$ cat config.mk
export PLATFORM = asap7
export DESIGN_NAME = aom_dac_arbiter
export DESIGN_NICKNAME = d
export VERILOG_FILES = /design/src/rtl/laser_aom_pkg.sv /design/src/rtl/aom_req_slot.sv /design/src/rtl/aom_dac_arbiter.sv
export SDC_FILE = /design/constraint.sdc
export NUM_CORES = 1
export LEC_CHECK = 0
export BUFFER_PORTS_ARGS = -buffer_cell BUFx2_ASAP7_75t_R
export CAP_MARGIN = 20
export CORE_AREA = 1 1 21.7 11.6
export CORNER = TC
export CTS_CLUSTER_DIAMETER = 40
export CTS_CLUSTER_SIZE = 40
export DETAILED_ROUTE_END_ITERATION = 10
export DIE_AREA = 0 0 22.7 12.6
export MAX_ROUTING_LAYER = M5
export PLACE_DENSITY = 0.76
export SETUP_SLACK_MARGIN = 40.0
export SLEW_MARGIN = 20
export SYNTH_ARGS = -nofsm -noshare
export SYNTH_HDL_FRONTEND = slang
export SYNTH_SLANG_ARGS = --single-unit
$ cat constraint.sdc
# times in ps, capacitances in fF
create_clock -name clk_i -period 913 [get_ports clk_i]
set_input_delay 45.65 -clock clk_i [delete_from_list [all_inputs] [get_ports clk_i]]
set_output_delay 45.65 -clock clk_i [all_outputs]
set_load 2 [all_outputs]
$ cat src/rtl/laser_aom_pkg.sv
// Shared types for the AOM DAC arbiter: FSM encoding, source IDs, voltage width.
// Also holds the capture clamp used by every requester slot.
package laser_aom_pkg;

    localparam int VOL_W = 12;

    typedef logic [VOL_W-1:0] vol_t;

    typedef enum logic [1:0] {
        ST_IDLE   = 2'd0,
        ST_WRITE  = 2'd1,
        ST_SETTLE = 2'd2
    } state_e;

    localparam logic [1:0] SRC_NONE  = 2'd0;
    localparam logic [1:0] SRC_SAFE  = 2'd1;
    localparam logic [1:0] SRC_ACC   = 2'd2;
    localparam logic [1:0] SRC_LASER = 2'd3;

    // An inverted window collapses onto the upper limit.
    function automatic vol_t clamp_vol(input vol_t vol, input vol_t up, input vol_t low);
        vol_t res;
        if (low > up) begin
            res = up;
        end else if (vol > up) begin
            res = up;
        end else if (vol < low) begin
            res = low;
        end else begin
            res = vol;
        end
        return res;
    endfunction

endpackage

$ cat src/rtl/aom_req_slot.sv
// One pending-request slot: clamps and captures on en, cleared by a grant; 1-cycle capture.
// No backpressure: a new en overwrites a waiting value and flags the overwrite.
module aom_req_slot
    import laser_aom_pkg::*;
(
    input  logic clk_i,
    input  logic rst_n_i,
    input  logic en_i,
    input  vol_t vol_i,
    input  vol_t up_i,
    input  vol_t low_i,
    input  logic clr_i,
    output logic pend_o,
    output vol_t val_o,
    output logic ovf_o
);

    logic pend_q, pend_d;
    vol_t val_q,  val_d;

    // A capture in the same cycle as the grant refills the slot without counting a drop.
    always_comb begin
        pend_d = pend_q;
        val_d  = val_q;
        if (en_i) begin
            pend_d = 1'b1;
            val_d  = clamp_vol(vol_i, up_i, low_i);
        end else if (clr_i) begin
            pend_d = 1'b0;
        end
    end

    assign ovf_o  = en_i & pend_q & ~clr_i;
    assign pend_o = pend_q;
    assign val_o  = val_q;

    always_ff @(posedge clk_i or negedge rst_n_i) begin
        if (!rst_n_i) begin
            pend_q <= 1'b0;
            val_q  <= '0;
        end else begin
            pend_q <= pend_d;
            val_q  <= val_d;
        end
    end

endmodule

$ cat src/rtl/aom_dac_arbiter.sv
// Fixed-priority DAC arbiter (safety > acc > laser) with safety lock and post-write settle gap.
// en-to-valid 2 cycles from idle; valid/data held until dac_ready_i, then SETTLE_CYCLES idle.
module aom_dac_arbiter
    import laser_aom_pkg::*;
#(
    parameter real TCQ           = 0.1,
    parameter int  SETTLE_CYCLES = 16
) (
    input  logic        clk_i,
    input  logic        rst_n_i,
    input  logic        safe_en_i,
    input  vol_t        safe_vol_i,
    input  logic        safe_release_i,
    input  logic        acc_en_i,
    input  vol_t        acc_vol_i,
    input  logic        laser_en_i,
    input  vol_t        laser_vol_i,
    input  vol_t        uplimit_i,
    input  vol_t        lowlimit_i,
    output logic        dac_valid_o,
    output vol_t        dac_data_o,
    input  logic        dac_ready_i,
    output logic [1:0]  dac_src_o,
    output vol_t        cur_vol_o,
    output logic        lock_o,
    output logic [15:0] drop_cnt_o
);

    if (SETTLE_CYCLES < 1 || SETTLE_CYCLES > 255 || TCQ < 0.0) begin : g_bad_param
        $error("aom_dac_arbiter: parameter out of range");
    end

    localparam logic [7:0] SETTLE_LAST = 8'(SETTLE_CYCLES - 1);

    // Slot index 0 = safety, 1 = acc, 2 = laser; index order is priority order.
    logic [2:0] req_en;
    vol_t       req_vol [3];
    logic [2:0] pend;
    vol_t       pend_val [3];
    logic [2:0] ovf;
    logic [2:0] clr;

    assign req_en     = {laser_en_i, acc_en_i, safe_en_i};
    assign req_vol[0] = safe_vol_i;
    assign req_vol[1] = acc_vol_i;
    assign req_vol[2] = laser_vol_i;

    for (genvar i = 0; i < 3; i++) begin : g_slot
        aom_req_slot u_slot (
            .clk_i   (clk_i),
            .rst_n_i (rst_n_i),
            .en_i    (req_en[i]),
            .vol_i   (req_vol[i]),
            .up_i    (uplimit_i),
            .low_i   (lowlimit_i),
            .clr_i   (clr[i]),
            .pend_o  (pend[i]),
            .val_o   (pend_val[i]),
            .ovf_o   (ovf[i])
        );
    end

    state_e      state_q, state_d;
    logic        valid_q, valid_d;
    vol_t        data_q,  data_d;
    logic [1:0]  src_q,   src_d;
    vol_t        cur_q,   cur_d;
    logic [7:0]  cnt_q,   cnt_d;
    logic        lock_q,  lock_d;
    logic [15:0] drop_q,  drop_d;

    logic [2:0]  eligible;
    logic [1:0]  ovf_sum;
    logic [16:0] drop_sum;

    // Locked: acc and laser keep capturing but are invisible to the arbiter.
    assign eligible = {pend[2] & ~lock_q, pend[1] & ~lock_q, pend[0]};

    always_comb begin
        state_d = state_q;
        valid_d = valid_q;
        data_d  = data_q;
        src_d   = src_q;
        cur_d   = cur_q;
        cnt_d   = cnt_q;
        clr     = 3'b000;
        case (state_q)
            ST_IDLE: begin
                valid_d = 1'b0;
                src_d   = SRC_NONE;
                if (eligible[0]) begin
                    clr[0]  = 1'b1;
                    data_d  = pend_val[0];
                    src_d   = SRC_SAFE;
                    valid_d = 1'b1;
                    state_d = ST_WRITE;
                end else if (eligible[1]) begin
                    clr[1]  = 1'b1;
                    data_d  = pend_val[1];
                    src_d   = SRC_ACC;
                    valid_d = 1'b1;
                    state_d = ST_WRITE;
                end else if (eligible[2]) begin
                    clr[2]  = 1'b1;
                    data_d  = pend_val[2];
                    src_d   = SRC_LASER;
                    valid_d = 1'b1;
                    state_d = ST_WRITE;
                end
            end
            ST_WRITE: begin
                if (valid_q && dac_ready_i) begin
                    cur_d   = data_q;
                    valid_d = 1'b0;
                    src_d   = SRC_NONE;
                    cnt_d   = SETTLE_LAST;
                    state_d = ST_SETTLE;
                end
            end
            ST_SETTLE: begin
                src_d = SRC_NONE;
                if (cnt_q == 8'd0) begin
                    state_d = ST_IDLE;
                end else begin
                    cnt_d = cnt_q - 8'd1;
                end
            end
            default: begin
                state_d = ST_IDLE;
                valid_d = 1'b0;
                src_d   = SRC_NONE;
            end
        endcase
    end

    // Lock release looks at the registered safety slot, so a waiting safety write keeps it set.
    always_comb begin
        lock_d = lock_q;
        if (safe_en_i) begin
            lock_d = 1'b1;
        end else if (safe_release_i && !pend[0]) begin
            lock_d = 1'b0;
        end
    end

    always_comb begin
        ovf_sum  = 2'(ovf[0]) + 2'(ovf[1]) + 2'(ovf[2]);
        drop_sum = {1'b0, drop_q} + {15'd0, ovf_sum};
        drop_d   = drop_sum[16] ? 16'hFFFF : drop_sum[15:0];
    end

    always_ff @(posedge clk_i or negedge rst_n_i) begin
        if (!rst_n_i) begin
            state_q <= ST_IDLE;
            valid_q <= 1'b0;
            data_q  <= '0;
            src_q   <= SRC_NONE;
            cur_q   <= '0;
            cnt_q   <= '0;
            lock_q  <= 1'b0;
            drop_q  <= '0;
        end else begin
            state_q <= state_d;
            valid_q <= valid_d;
            data_q  <= data_d;
            src_q   <= src_d;
            cur_q   <= cur_d;
            cnt_q   <= cnt_d;
            lock_q  <= lock_d;
            drop_q  <= drop_d;
        end
    end

    assign dac_valid_o = valid_q;
    assign dac_data_o  = data_q;
    assign dac_src_o   = src_q;
    assign cur_vol_o   = cur_q;
    assign lock_o      = lock_q;
    assign drop_cnt_o  = drop_q;

endmodule

==> summary.txt, run 1 <==
fin crit share = 72.76%
CTS clk-pin slew, worst paths = 30 ps
number of global-route vias before repair = 7771
fin. max-slew vios = 0
total power = 0.5293 mW
Setup crit end = drop_cnt_o[14]$_DFF_PN0_
RSZ-0062 raised after global routing = no
setup_tns = 0 ps
Placement Setup Slack = 252.3 ps
Reg2Reg Depth = 15
Worst R2R Start = g_slot[0].u_slot.pend_o$_DFFE_PN0P_
Leak Pwr = 79.17 nW
die height = 12.60 um
worst reg2reg path endpoint = drop_cnt_o[14]$_DFF_PN0_
M3 routed WL = 1267 um
total clock sinks = 93
M2 WL = 991 um
Initial Utilization = 51.84%
Warnings, synthesis = 1
Final Setup Violations = 0
Hold Path Class = in2reg
total grt overflow = 0
maxcap violations = 0
Seq/Total Area, Yosys = 32.13%
#FFs+latches synth = 93
most common cell after layout, fill and taps aside = INVx1
required time worst endpoint = 977 ps
# nets final = 1070
H-tree Lvls = 3
largest net degree at the start of global routing = 67
fin crit period = 664.3 ps
status = finished, final reports clean
synthesized area = 109.7 um2
# rows = 38
GPL Wtd Cong = 0.7246
n_diodes = 0
Max-slew headroom = 29.26%
Port Buffers = 110
Core Area = 211.6 um2
worst reg2reg setup slack = 249 ps
IO Pins = 111
Via density = 8.104
wire length per cell = 2.492 um
first-pass GRT wire length = 4108 um
most frequent cells in the layout = INVx1 (117), BUFx2 (112), DFFASRHQNx1 (93), TIEHIx1 (93), AO21x1 (67)
Worst EP arrival = 728 ps
fraction of registers with async set/reset = 100.0%
share of cells above drive strength 1 = 32.21%
CP Max Fanout = 19
Via Count = 8768
Power Density = 4369 nW/um2
CP Capture Type = flop
Top Metal Used = M5
Global Route Usage Sum = 14.56%
Clk Latency, worst-skew pair = 68 ps
Critical Path Source Type = flop
fmax = 1.505 GHz
Routed Antenna Nets = 0
area grow syn2layout = 10.43%
Die W = 22.70 um
Synth Flop Type = DFFASRHQNx1
CTS tree = done
unique cell type count in the Yosys netlist = 40
Hold Vio Cnt, Final = 0
Syn Inst Count = 846
Peak supply drop = 1.671 mV
Worst Tran Pin Value = 226.4 ps
CTS Buffer Depth = 2
CTS root buf = BUFx4
Post-route DRC = 0
Initial DRC Count = 309
M4 routed WL = 341 um
average cell area after synthesis = 0.1297 um2
Worst Setup Path Type = reg2reg
crit path from = g_slot[0].u_slot.pend_o$_DFFE_PN0P_
Inserted Clock Buffers = 9
clock skew = 5.275 ps
final WL = 2696 um
die area = 286.0 um2
fin worst setup slack = 248.7 ps
HPWL after DPL = 2084 um
First-pass DRT Iterations = 5
registers in the layout, summed over array words and instances, names as in the netlist:
| signal | count |
|---|---|
| cnt_q | 8 |
| g_slot.u_slot.pend_o | 3 |
| state_q | 2 |
| dac_valid_o | 1 |
| g_slot.u_slot.val_o | 36 |
| cur_vol_o | 12 |
| lock_o | 1 |
| dac_src_o | 2 |
| drop_cnt_o | 16 |
| dac_data_o | 12 |
worst max-delay path, cell delays in order, from the launching register on:
cell	delay [ps]
DFFASRHQNx1	133
AND3x1	55
AOI21x1	16
NAND2x1	21
FAx1	53
AND3x1	31
INVx1	13
FAx1	36
INVx1	15
OR3x1	41
OR4x1	50
OR2x2	37
OR5x1	60
OR2x2	37
OR4x1	39
OA21x2	18
routing by layer:
metal  GRT usage (%)  vias up
M4             2.854      108
M6                 -        0
M7                 -        -
M2             27.45     4768
M5             3.096        0
M1                 -     3179
M3             21.41      713
area by class of cell:
type,count,area [um2]
inverters,117,5.118
flip-flops and latches,93,35.25
well taps,76,2.216
clock inverters,6,0.8602
tie cells,93,4.068
clock buffers,10,1.123
multi-input cells,572,64.09
repair buffers,115,8.427
fillers,1167,90.48
how the worst min path moves through the flow:
| stage | from | slack, ps | to | depth (start not counted) |
|---|---|---|---|---|
| after global placement | rst_n_i | 59 | cur_vol_o[2]$_DFFE_PN0P_ | 1 |
| after detailed placement | rst_n_i | 58 | cur_vol_o[2]$_DFFE_PN0P_ | 1 |
| after global routing | acc_en_i | 3 | g_slot[1].u_slot.pend_o$_DFFE_PN0P_ | 2 |
| after CTS | acc_en_i | 5 | g_slot[1].u_slot.pend_o$_DFFE_PN0P_ | 2 |
| after floorplan | rst_n_i | 24 | cnt_q[0]$_DFFE_PN0P_ | 0 |
| final | acc_en_i | 7 | g_slot[1].u_slot.pend_o$_DFFE_PN0P_ | 2 |
per-stage QoR:
| stage | instances | area, um2 | hold WS (ps) | util, % |
|---|---|---|---|---|
| 2_1_floorplan | 938 | 113.7 | 24.49 | - |
| 3_3_place_gp | 1063 | 119.0 | 58.58 | 56.21 |
| 3_5_place_dp | 1063 | 119.0 | 58.27 | 56.21 |
| 4_1_cts | 1082 | 121.2 | 4.967 | 57.25 |
| 5_1_grt | 1082 | 121.2 | 3.155 | 57.25 |
| 6_report | 1082 | 121.2 | 7.063 | 57.25 |
Yosys cell counts (4+ instances only):
cell | number | share of area, %
AND2x2 | 25 | 2.0
BUFx2 | 53 | 3.5
AO32x1 | 12 | 1.3
MAJx2 | 8 | 0.96
AND5x1 | 4 | 0.43
OR4x1 | 11 | 1.0
OA211x2 | 42 | 4.5
XOR2x2 | 25 | 3.7
OR3x1 | 50 | 4.0
AOI221x1 | 15 | 2.8
AND4x1 | 4 | 0.37
OR2x2 | 12 | 0.96
OAI22x1 | 4 | 0.53
AO21x1 | 67 | 5.3
NAND2x1 | 58 | 4.6
BUFx6f | 7 | 0.93
AO31x2 | 4 | 0.85
AOI21x1 | 15 | 1.6
OAI21x1 | 19 | 2.0
AO22x1 | 12 | 1.4
XNOR2x2 | 33 | 4.8
NOR2x1 | 9 | 0.72
OA21x2 | 39 | 3.6
DFFASRHQNx1 | 93 | 32
AO221x1 | 14 | 1.9
AND3x1 | 59 | 4.7
AOI22x1 | 18 | 2.4
INVx1 | 117 | 4.7
logic make-up (layout without fill, tap and decap cells):
logic type               count (synthesis)  count (layout)  synth area share [%]
AO/OA/AOI/OAI                          267             267                 29.16
XOR/XNOR                                58              58                 8.478
adder cells (fa/ha/maj)                 10              10                 1.329
buffers and inverters                  180             248                 9.409
flip-flops                              93              93                 32.13
other                                    1              93               0.03987
AND/OR/NAND/NOR                        237             237                 19.46
repair_timing:
action | 4_1_cts | 5_1_grt
hold buffers | 3 | 0
gates resized for setup | 0 | 0
endpoints found under the hold margin | 28 | 0
setup buffers | 0 | 0
report_power, final:
group,switching [mW],internal (mW),leakage (nW)
logic,0.128,0.123,60.0
registers,0.0376,0.168,17.0
clock network,0.0459,0.0269,2.21
(Power assumes the default switching activity.)
==> run 2, diff against run 1 <==
--- a/config.mk
+++ b/config.mk
@@ -14,7 +14,7 @@
 export DETAILED_ROUTE_END_ITERATION = 10
 export DIE_AREA = 0 0 22.7 12.6
 export MAX_ROUTING_LAYER = M5
-export PLACE_DENSITY = 0.76
+export PLACE_DENSITY = 0.79
 export SETUP_SLACK_MARGIN = 40.0
 export SLEW_MARGIN = 20
 export SYNTH_ARGS = -nofsm -noshare
==> constraint.sdc (replaced) <==
# times in ps, capacitances in fF
create_clock -name clk_i -period 575 [get_ports clk_i]
set_input_delay 28.75 -clock clk_i [delete_from_list [all_inputs] [get_ports clk_i]]
set_output_delay 28.75 -clock clk_i [all_outputs]
set_load 2 [all_outputs]
==> summary.txt, run 2 (same netlist as run 1, synthesis figures left out) <==
CP max-delay cell = DFFASRHQNx1 (unchanged)
placed insts = 1072 (was 1063)
Reg2Reg Depth = 16 (was 15)
Global Route Usage Sum = 14.79% (was 14.56%)
Post-Layout Cell Count = 1102 (was 1082)
max reg flops = 36 (unchanged)
Placement Setup Slack = 11.11 ps (was 252.3 ps)
clock skew = 4.589 ps (was 5.275 ps)
CTS root buf = BUFx4 (unchanged)
M3 routed WL = 1292 um (was 1267 um)
GPL Wtd Cong = 0.6917 (was 0.7246)
Hold Path Class = in2async (was in2reg)
Via density = 8.033 (was 8.104)
CTS tree = done (unchanged)
largest net degree at the start of global routing = 61 (was 67)
worst hold margin = -7.287 ps (was 7.063 ps)
die height = 12.60 um (unchanged)
Largest stage delay, worst path = 68 ps (was 133 ps)
First-pass DRT Iterations = 4 (was 5)
Multi-input gate area = 64.27 um2 (was 64.09 um2)
Final Setup Violations = 0 (unchanged)
Inserted Clock Buffers = 9 (unchanged)
Max-slew headroom = 35.30% (was 29.26%)
Leak Pwr = 81.94 nW (was 79.17 nW)
final WL = 2731 um (was 2696 um)
Via Count = 8852 (was 8768)
HPWL after DPL = 2125 um (was 2084 um)
Hold Vio Cnt, Final = 5 (was 0)
# fillers = 1187 (was 1167)
Layout Utilization = 57.98% (was 57.25%)
Post-route DRC = 0 (unchanged)
CP Capture Type = flop (unchanged)
wire length per cell = 2.478 um (was 2.492 um)
CTS Buffer Depth = 2 (unchanged)
Worst R2R Start = state_q[1]$_DFFE_PN0P_ (was g_slot[0].u_slot.pend_o$_DFFE_PN0P_)
post-route cell area = 122.7 um2 (was 121.2 um2)
# nets final = 1090 (was 1070)
total grt overflow = 0 (unchanged)
Worst EP arrival = 596 ps (was 728 ps)
Worst Tran Pin Value = 207.0 ps (was 226.4 ps)
setup_tns = 0 ps (unchanged)
die area = 286.0 um2 (unchanged)
Clk Latency, worst-skew pair = 67 ps (was 68 ps)
dpl cell area = 119.9 um2 (was 119.0 um2)
Die W = 22.70 um (unchanged)
share of cells above drive strength 1 = 33.72% (was 32.21%)
H-tree Lvls = 3 (unchanged)
total power = 0.8532 mW (was 0.5293 mW)
Critical Path, Cell by Cell = AND2x4 -> AND3x4 -> AOI21x1 -> NAND2x1 -> FAx1 -> AND3x1 -> INVx2 -> FAx1 -> INVx1 -> OR3x1 -> OR4x1 -> OR2x2 -> OR5x1 -> OR2x2 -> OR4x1 -> OA21x2 (was AND3x1 -> AOI21x1 -> NAND2x1 -> FAx1 -> AND3x1 -> INVx1 -> FAx1 -> INVx1 -> OR3x1 -> OR4x1 -> OR2x2 -> OR5x1 -> OR2x2 -> OR4x1 -> OA21x2)
n_diodes = 0 (unchanged)
failing checks = hold timing
Initial DRC Count = 272 (was 309)
RSZ-0062 raised after global routing = yes (was no)
Worst Setup Path Type = reg2reg (unchanged)
worst reg2reg setup slack = 43 ps (was 249 ps)
CP Max Fanout = 5 (was 19)
Initial Utilization = 51.84% (unchanged)
maxcap violations = 0 (unchanged)
M4 routed WL = 323 um (was 341 um)
Largest delay share family, worst path = simple AND/OR/NAND/NOR gates (unchanged)
most frequent cells in the layout = INVx1 (116), BUFx2 (116), DFFASRHQNx1 (93), TIEHIx1 (93), AO21x1 (67) (was INVx1 (117), BUFx2 (112), DFFASRHQNx1 (93), TIEHIx1 (93), AO21x1 (67))
fmax = 1.878 GHz (was 1.505 GHz)
M2 WL = 1011 um (was 991 um)
register area = 35.25 um2 (unchanged)
CP bufs+invs = 2 (unchanged)
PostCTS Resize Cnt = 0 (unchanged)
fin crit period = 532.4 ps (was 664.3 ps)
Routed Antenna Nets = 0 (unchanged)
worst reg2reg path endpoint = drop_cnt_o[14]$_DFF_PN0_ (unchanged)
status = complete, but fails checks (was finished, final reports clean)
Power Density = 6952 nW/um2 (was 4369 nW/um2)
IO Pins = 111 (unchanged)
first-pass GRT wire length = 4158 um (was 4108 um)
CTS clk-pin slew, worst paths = 29 ps (was 30 ps)
area grow syn2layout = 11.85% (was 10.43%)
Critical Path Source Type = flop (unchanged)
fin crit share = 92.60% (was 72.76%)
total clock sinks = 93 (unchanged)
number of global-route vias before repair = 7815 (was 7771)
# rows = 38 (unchanged)
required time worst endpoint = 638 ps (was 977 ps)
fin worst setup slack = 42.57 ps (was 248.7 ps)
fin. max-slew vios = 0 (unchanged)
Port Buffers = 110 (unchanged)
Peak supply drop = 2.494 mV (was 1.671 mV)
Core Area = 211.6 um2 (unchanged)
==> run 2: changes by cell type in the layout (fill, tap and decap cells not counted), moves of 3 or more <==
cell,before,now
BUFx3,3,19
BUFx2,112,116
INVx3,0,3
INVx5,3,0
==> run 2: metal layers <==
layer / GRT usage, % / part of all wire, %
M2: 27.80 / 37
M3: 21.87 / 47
M4: 2.813 / 12
M5: 3.138 / 3.7
M6: - / 0
M7: - / 0
==> run 2: timing repair <==
action	in CTS	in global routing
hold endpoints to repair	64	0
hold buffers	7	0
cloned	0	0
endpoints found under the setup margin	14	13
pin swaps	10	5
setup buffers	3	4
==> run 2: where the power goes <==
group | internal (mW) | switching [mW] | total, mW
Combinational | 0.207 | 0.218 | 0.425
Sequential | 0.267 | 0.0525 | 0.320
Clock | 0.0400 | 0.0689 | 0.109
Total | 0.514 | 0.339 | 0.853
==> run 2: cell type report <==
class | count | share of cell area, %
Multi-Input combinational cell | 572 | 52.37
Sequential cell | 93 | 28.73
Timing Repair Buffer | 135 | 8.245
Inverter | 117 | 4.182
Tie cell | 93 | 3.315
Tap cell | 76 | 1.806
Clock buffer | 10 | 0.8911
Clock inverter | 6 | 0.4633
==> run 2: worst max-delay path by stage <==
| stage | from | end | depth (start not counted) |
|---|---|---|---|
| after floorplan | state_q[0]$_DFFE_PN0P_ | drop_cnt_o[14]$_DFF_PN0_ | 17 |
| after global placement | state_q[1]$_DFFE_PN0P_ | drop_cnt_o[14]$_DFF_PN0_ | 16 |
| after detailed placement | state_q[1]$_DFFE_PN0P_ | drop_cnt_o[14]$_DFF_PN0_ | 16 |
| after CTS | state_q[1]$_DFFE_PN0P_ | drop_cnt_o[14]$_DFF_PN0_ | 16 |
| after global routing | state_q[1]$_DFFE_PN0P_ | drop_cnt_o[14]$_DFF_PN0_ | 16 |
| final | state_q[1]$_DFFE_PN0P_ | drop_cnt_o[14]$_DFF_PN0_ | 16 |
==> run 2: worst register-to-register path, stage by stage, from the launching register on <==
cell,delay [ps]
DFFASRHQNx1,68
AND2x4,28
AND3x4,26
AOI21x1,16
NAND2x1,16
FAx1,52
AND3x1,33
INVx2,12
FAx1,29
INVx1,13
OR3x1,31
OR4x1,38
OR2x2,27
OR5x1,48
OR2x2,36
OR4x1,35
OA21x2,19
==> run 3, diff against run 2 <==
--- a/config.mk
+++ b/config.mk
@@ -14,7 +14,7 @@
 export DETAILED_ROUTE_END_ITERATION = 10
 export DIE_AREA = 0 0 22.7 12.6
 export MAX_ROUTING_LAYER = M5
-export PLACE_DENSITY = 0.79
+export PLACE_DENSITY = 0.76
 export SETUP_SLACK_MARGIN = 40.0
 export SLEW_MARGIN = 20
 export SYNTH_ARGS = -nofsm -noshare
==> constraint.sdc (replaced) <==
# times in ps, capacitances in fF
create_clock -name clk_i -period 610 [get_ports clk_i]
set_input_delay 30.5 -clock clk_i [delete_from_list [all_inputs] [get_ports clk_i]]
set_output_delay 30.5 -clock clk_i [all_outputs]
set_load 2 [all_outputs]
==> summary.txt, run 3 (same netlist as run 1, synthesis figures left out) <==
number of global-route vias before repair = 7815 (unchanged)
Hold Path Class = in2reg (was in2async)
most frequent cells in the layout = INVx1 (116), BUFx2 (116), DFFASRHQNx1 (93), TIEHIx1 (93), AO21x1 (67) (unchanged)
setup_tns = 0 ps (unchanged)
fin crit share = 90.91% (was 92.60%)
Layout Utilization = 57.72% (was 57.98%)
Initial DRC Count = 259 (was 272)
wire length per cell = 2.501 um (was 2.478 um)
status = finished, final reports clean (was complete, but fails checks)
share of cells above drive strength 1 = 33.40% (was 33.72%)
Final Setup Violations = 0 (unchanged)
CTS root buf = BUFx4 (unchanged)
PostCTS Resize Cnt = 0 (unchanged)
dpl cell area = 119.8 um2 (was 119.9 um2)
clock skew = 4.851 ps (was 4.589 ps)
Worst EP arrival = 616 ps (was 596 ps)
Power Density = 6517 nW/um2 (was 6952 nW/um2)
Clk Latency, worst-skew pair = 67 ps (about the same)
total power = 0.7961 mW (was 0.8532 mW)
RSZ-0062 raised after global routing = no (was yes)
area grow syn2layout = 11.35% (was 11.85%)
CP Capture Type = flop (unchanged)
# rows = 38 (unchanged)
IO Pins = 111 (unchanged)
fmax = 1.803 GHz (was 1.878 GHz)
final WL = 2744 um (was 2731 um)
die height = 12.60 um (unchanged)
largest net degree at the start of global routing = 66 (was 61)
H-tree Lvls = 3 (unchanged)
Worst Tran Pin Value = 200.2 ps (was 207.0 ps)
GPL Wtd Cong = 0.6739 (was 0.6917)
Core Area = 211.6 um2 (unchanged)
HPWL after DPL = 2136 um (was 2125 um)
die area = 286.0 um2 (unchanged)
required time worst endpoint = 671 ps (was 638 ps)
Port Buffers = 110 (unchanged)
Initial Utilization = 51.84% (unchanged)
Hold Vio Cnt, Final = 0 (was 5)
Post-route DRC = 0 (unchanged)
Via Count = 8885 (was 8852)
Routed Antenna Nets = 0 (unchanged)
total clock sinks = 93 (unchanged)
total grt overflow = 0 (unchanged)
n_diodes = 0 (unchanged)
Peak supply drop = 2.891 mV (was 2.494 mV)
max reg flops = 36 (unchanged)
Worst Setup Path Type = reg2reg (unchanged)
Global Route Usage Sum = 14.87% (was 14.79%)
Leak Pwr = 80.92 nW (was 81.94 nW)
CTS Buffer Depth = 2 (unchanged)
post-route cell area = 122.2 um2 (was 122.7 um2)
first-pass GRT wire length = 4200 um (was 4158 um)
CTS clk-pin slew, worst paths = 29 ps (about the same)
Max-slew headroom = 37.44% (was 35.30%)
Critical Path Source Type = flop (unchanged)
Via density = 8.099 (was 8.033)
maxcap violations = 0 (unchanged)
Inserted Clock Buffers = 9 (unchanged)
fin. max-slew vios = 0 (unchanged)
fin crit period = 554.6 ps (was 532.4 ps)
CTS tree = done (unchanged)
Die W = 22.70 um (unchanged)
CP Max Fanout = 5 (unchanged)
First-pass DRT Iterations = 4 (unchanged)
# nets final = 1085 (was 1090)
-- run 3: cell count changes in the layout (fill, tap and decap cells not counted), sizes merged --
cell / change
BUF: -5
-- run 3: path summary, 6_finish.rpt --
path                       depth (start not counted)                      start  slack [ps]                                      to
setup / recovery                                  16     state_q[0]$_DFFE_PN0P_          55                drop_cnt_o[14]$_DFF_PN0_
hold / removal                                     3              uplimit_i[11]           5  g_slot[1].u_slot.val_o[11]$_DFFE_PN0P_
setup reg to reg                                  16     state_q[0]$_DFFE_PN0P_          55                drop_cnt_o[14]$_DFF_PN0_
hold reg to reg                                    2  dac_data_o[5]$_DFFE_PN0P_          65                cur_vol_o[5]$_DFFE_PN0P_
max in group asynchronous                          3                    rst_n_i         534                    cnt_q[3]$_DFFE_PN0P_
min in group asynchronous                          3                    rst_n_i           6   g_slot[1].u_slot.val_o[9]$_DFFE_PN0P_
-- run 3: final cells by class --
cell class	instances	area (um2)
clock inverter	6	0.4520
sequential	93	35.25
tap	76	2.216
inverter	117	5.132
tie	93	4.068
fill	1179	89.48
clock buffer	10	1.094
timing repair buffer	130	9.681
multi-input combinational	572	64.27
-- run 3: per-layer routing --
layer  track usage, %  routed length (um)  part of all wire [%]  vias to the layer above
M3              22.12                1303                    47                      676
M5              2.741                  92                   3.4                        0
M4              2.581                 327                    12                      103
M7                  -                   0                     0                        -
M2              28.40                1020                    37                     4897
M6                  -                   0                     0                        0
M1                  -                   -                     -                     3209
-- run 3: power by group --
part,leakage (nW),switching (mW),internal [mW]
combinational,62.1,0.205,0.192
sequential,17.0,0.0481,0.252
clock,1.80,0.0623,0.0363
total,80.9,0.316,0.480
-- run 3: timing repair --
item / in CTS / in global routing
endpoints found under the setup margin: 6 / 6
hold endpoints to repair: 32 / 1
hold buffers: 6 / 1
setup buffers: 2 / 2
pin swaps: 4 / 7
-- run 3: per-stage QoR --
step / setup WS [ps] / std cells / hold WS [ps]
6_report: 55.44 / 1097 / 4.970
5_1_grt: 40.72 / 1097 / 1.234
4_1_cts: 51.65 / 1094 / 1.330
3_5_place_dp: 34.16 / 1070 / 42.07
3_3_place_gp: 43.57 / 1070 / 41.52
2_1_floorplan: 22.31 / 938 / 9.337
-- run 3: critical path: stages, from the launching register on --
cell	delay [ps]
DFFASRHQNx1	68
AND2x4	28
AND3x4	26
AOI21x1	16
NAND2x1	17
FAx1	49
AND3x1	33
INVx2	12
FAx1	29
INVx1	13
OR3x1	33
OR4x1	43
OR2x2	34
OR5x1	59
OR2x2	37
OR4x1	35
OA21x2	18
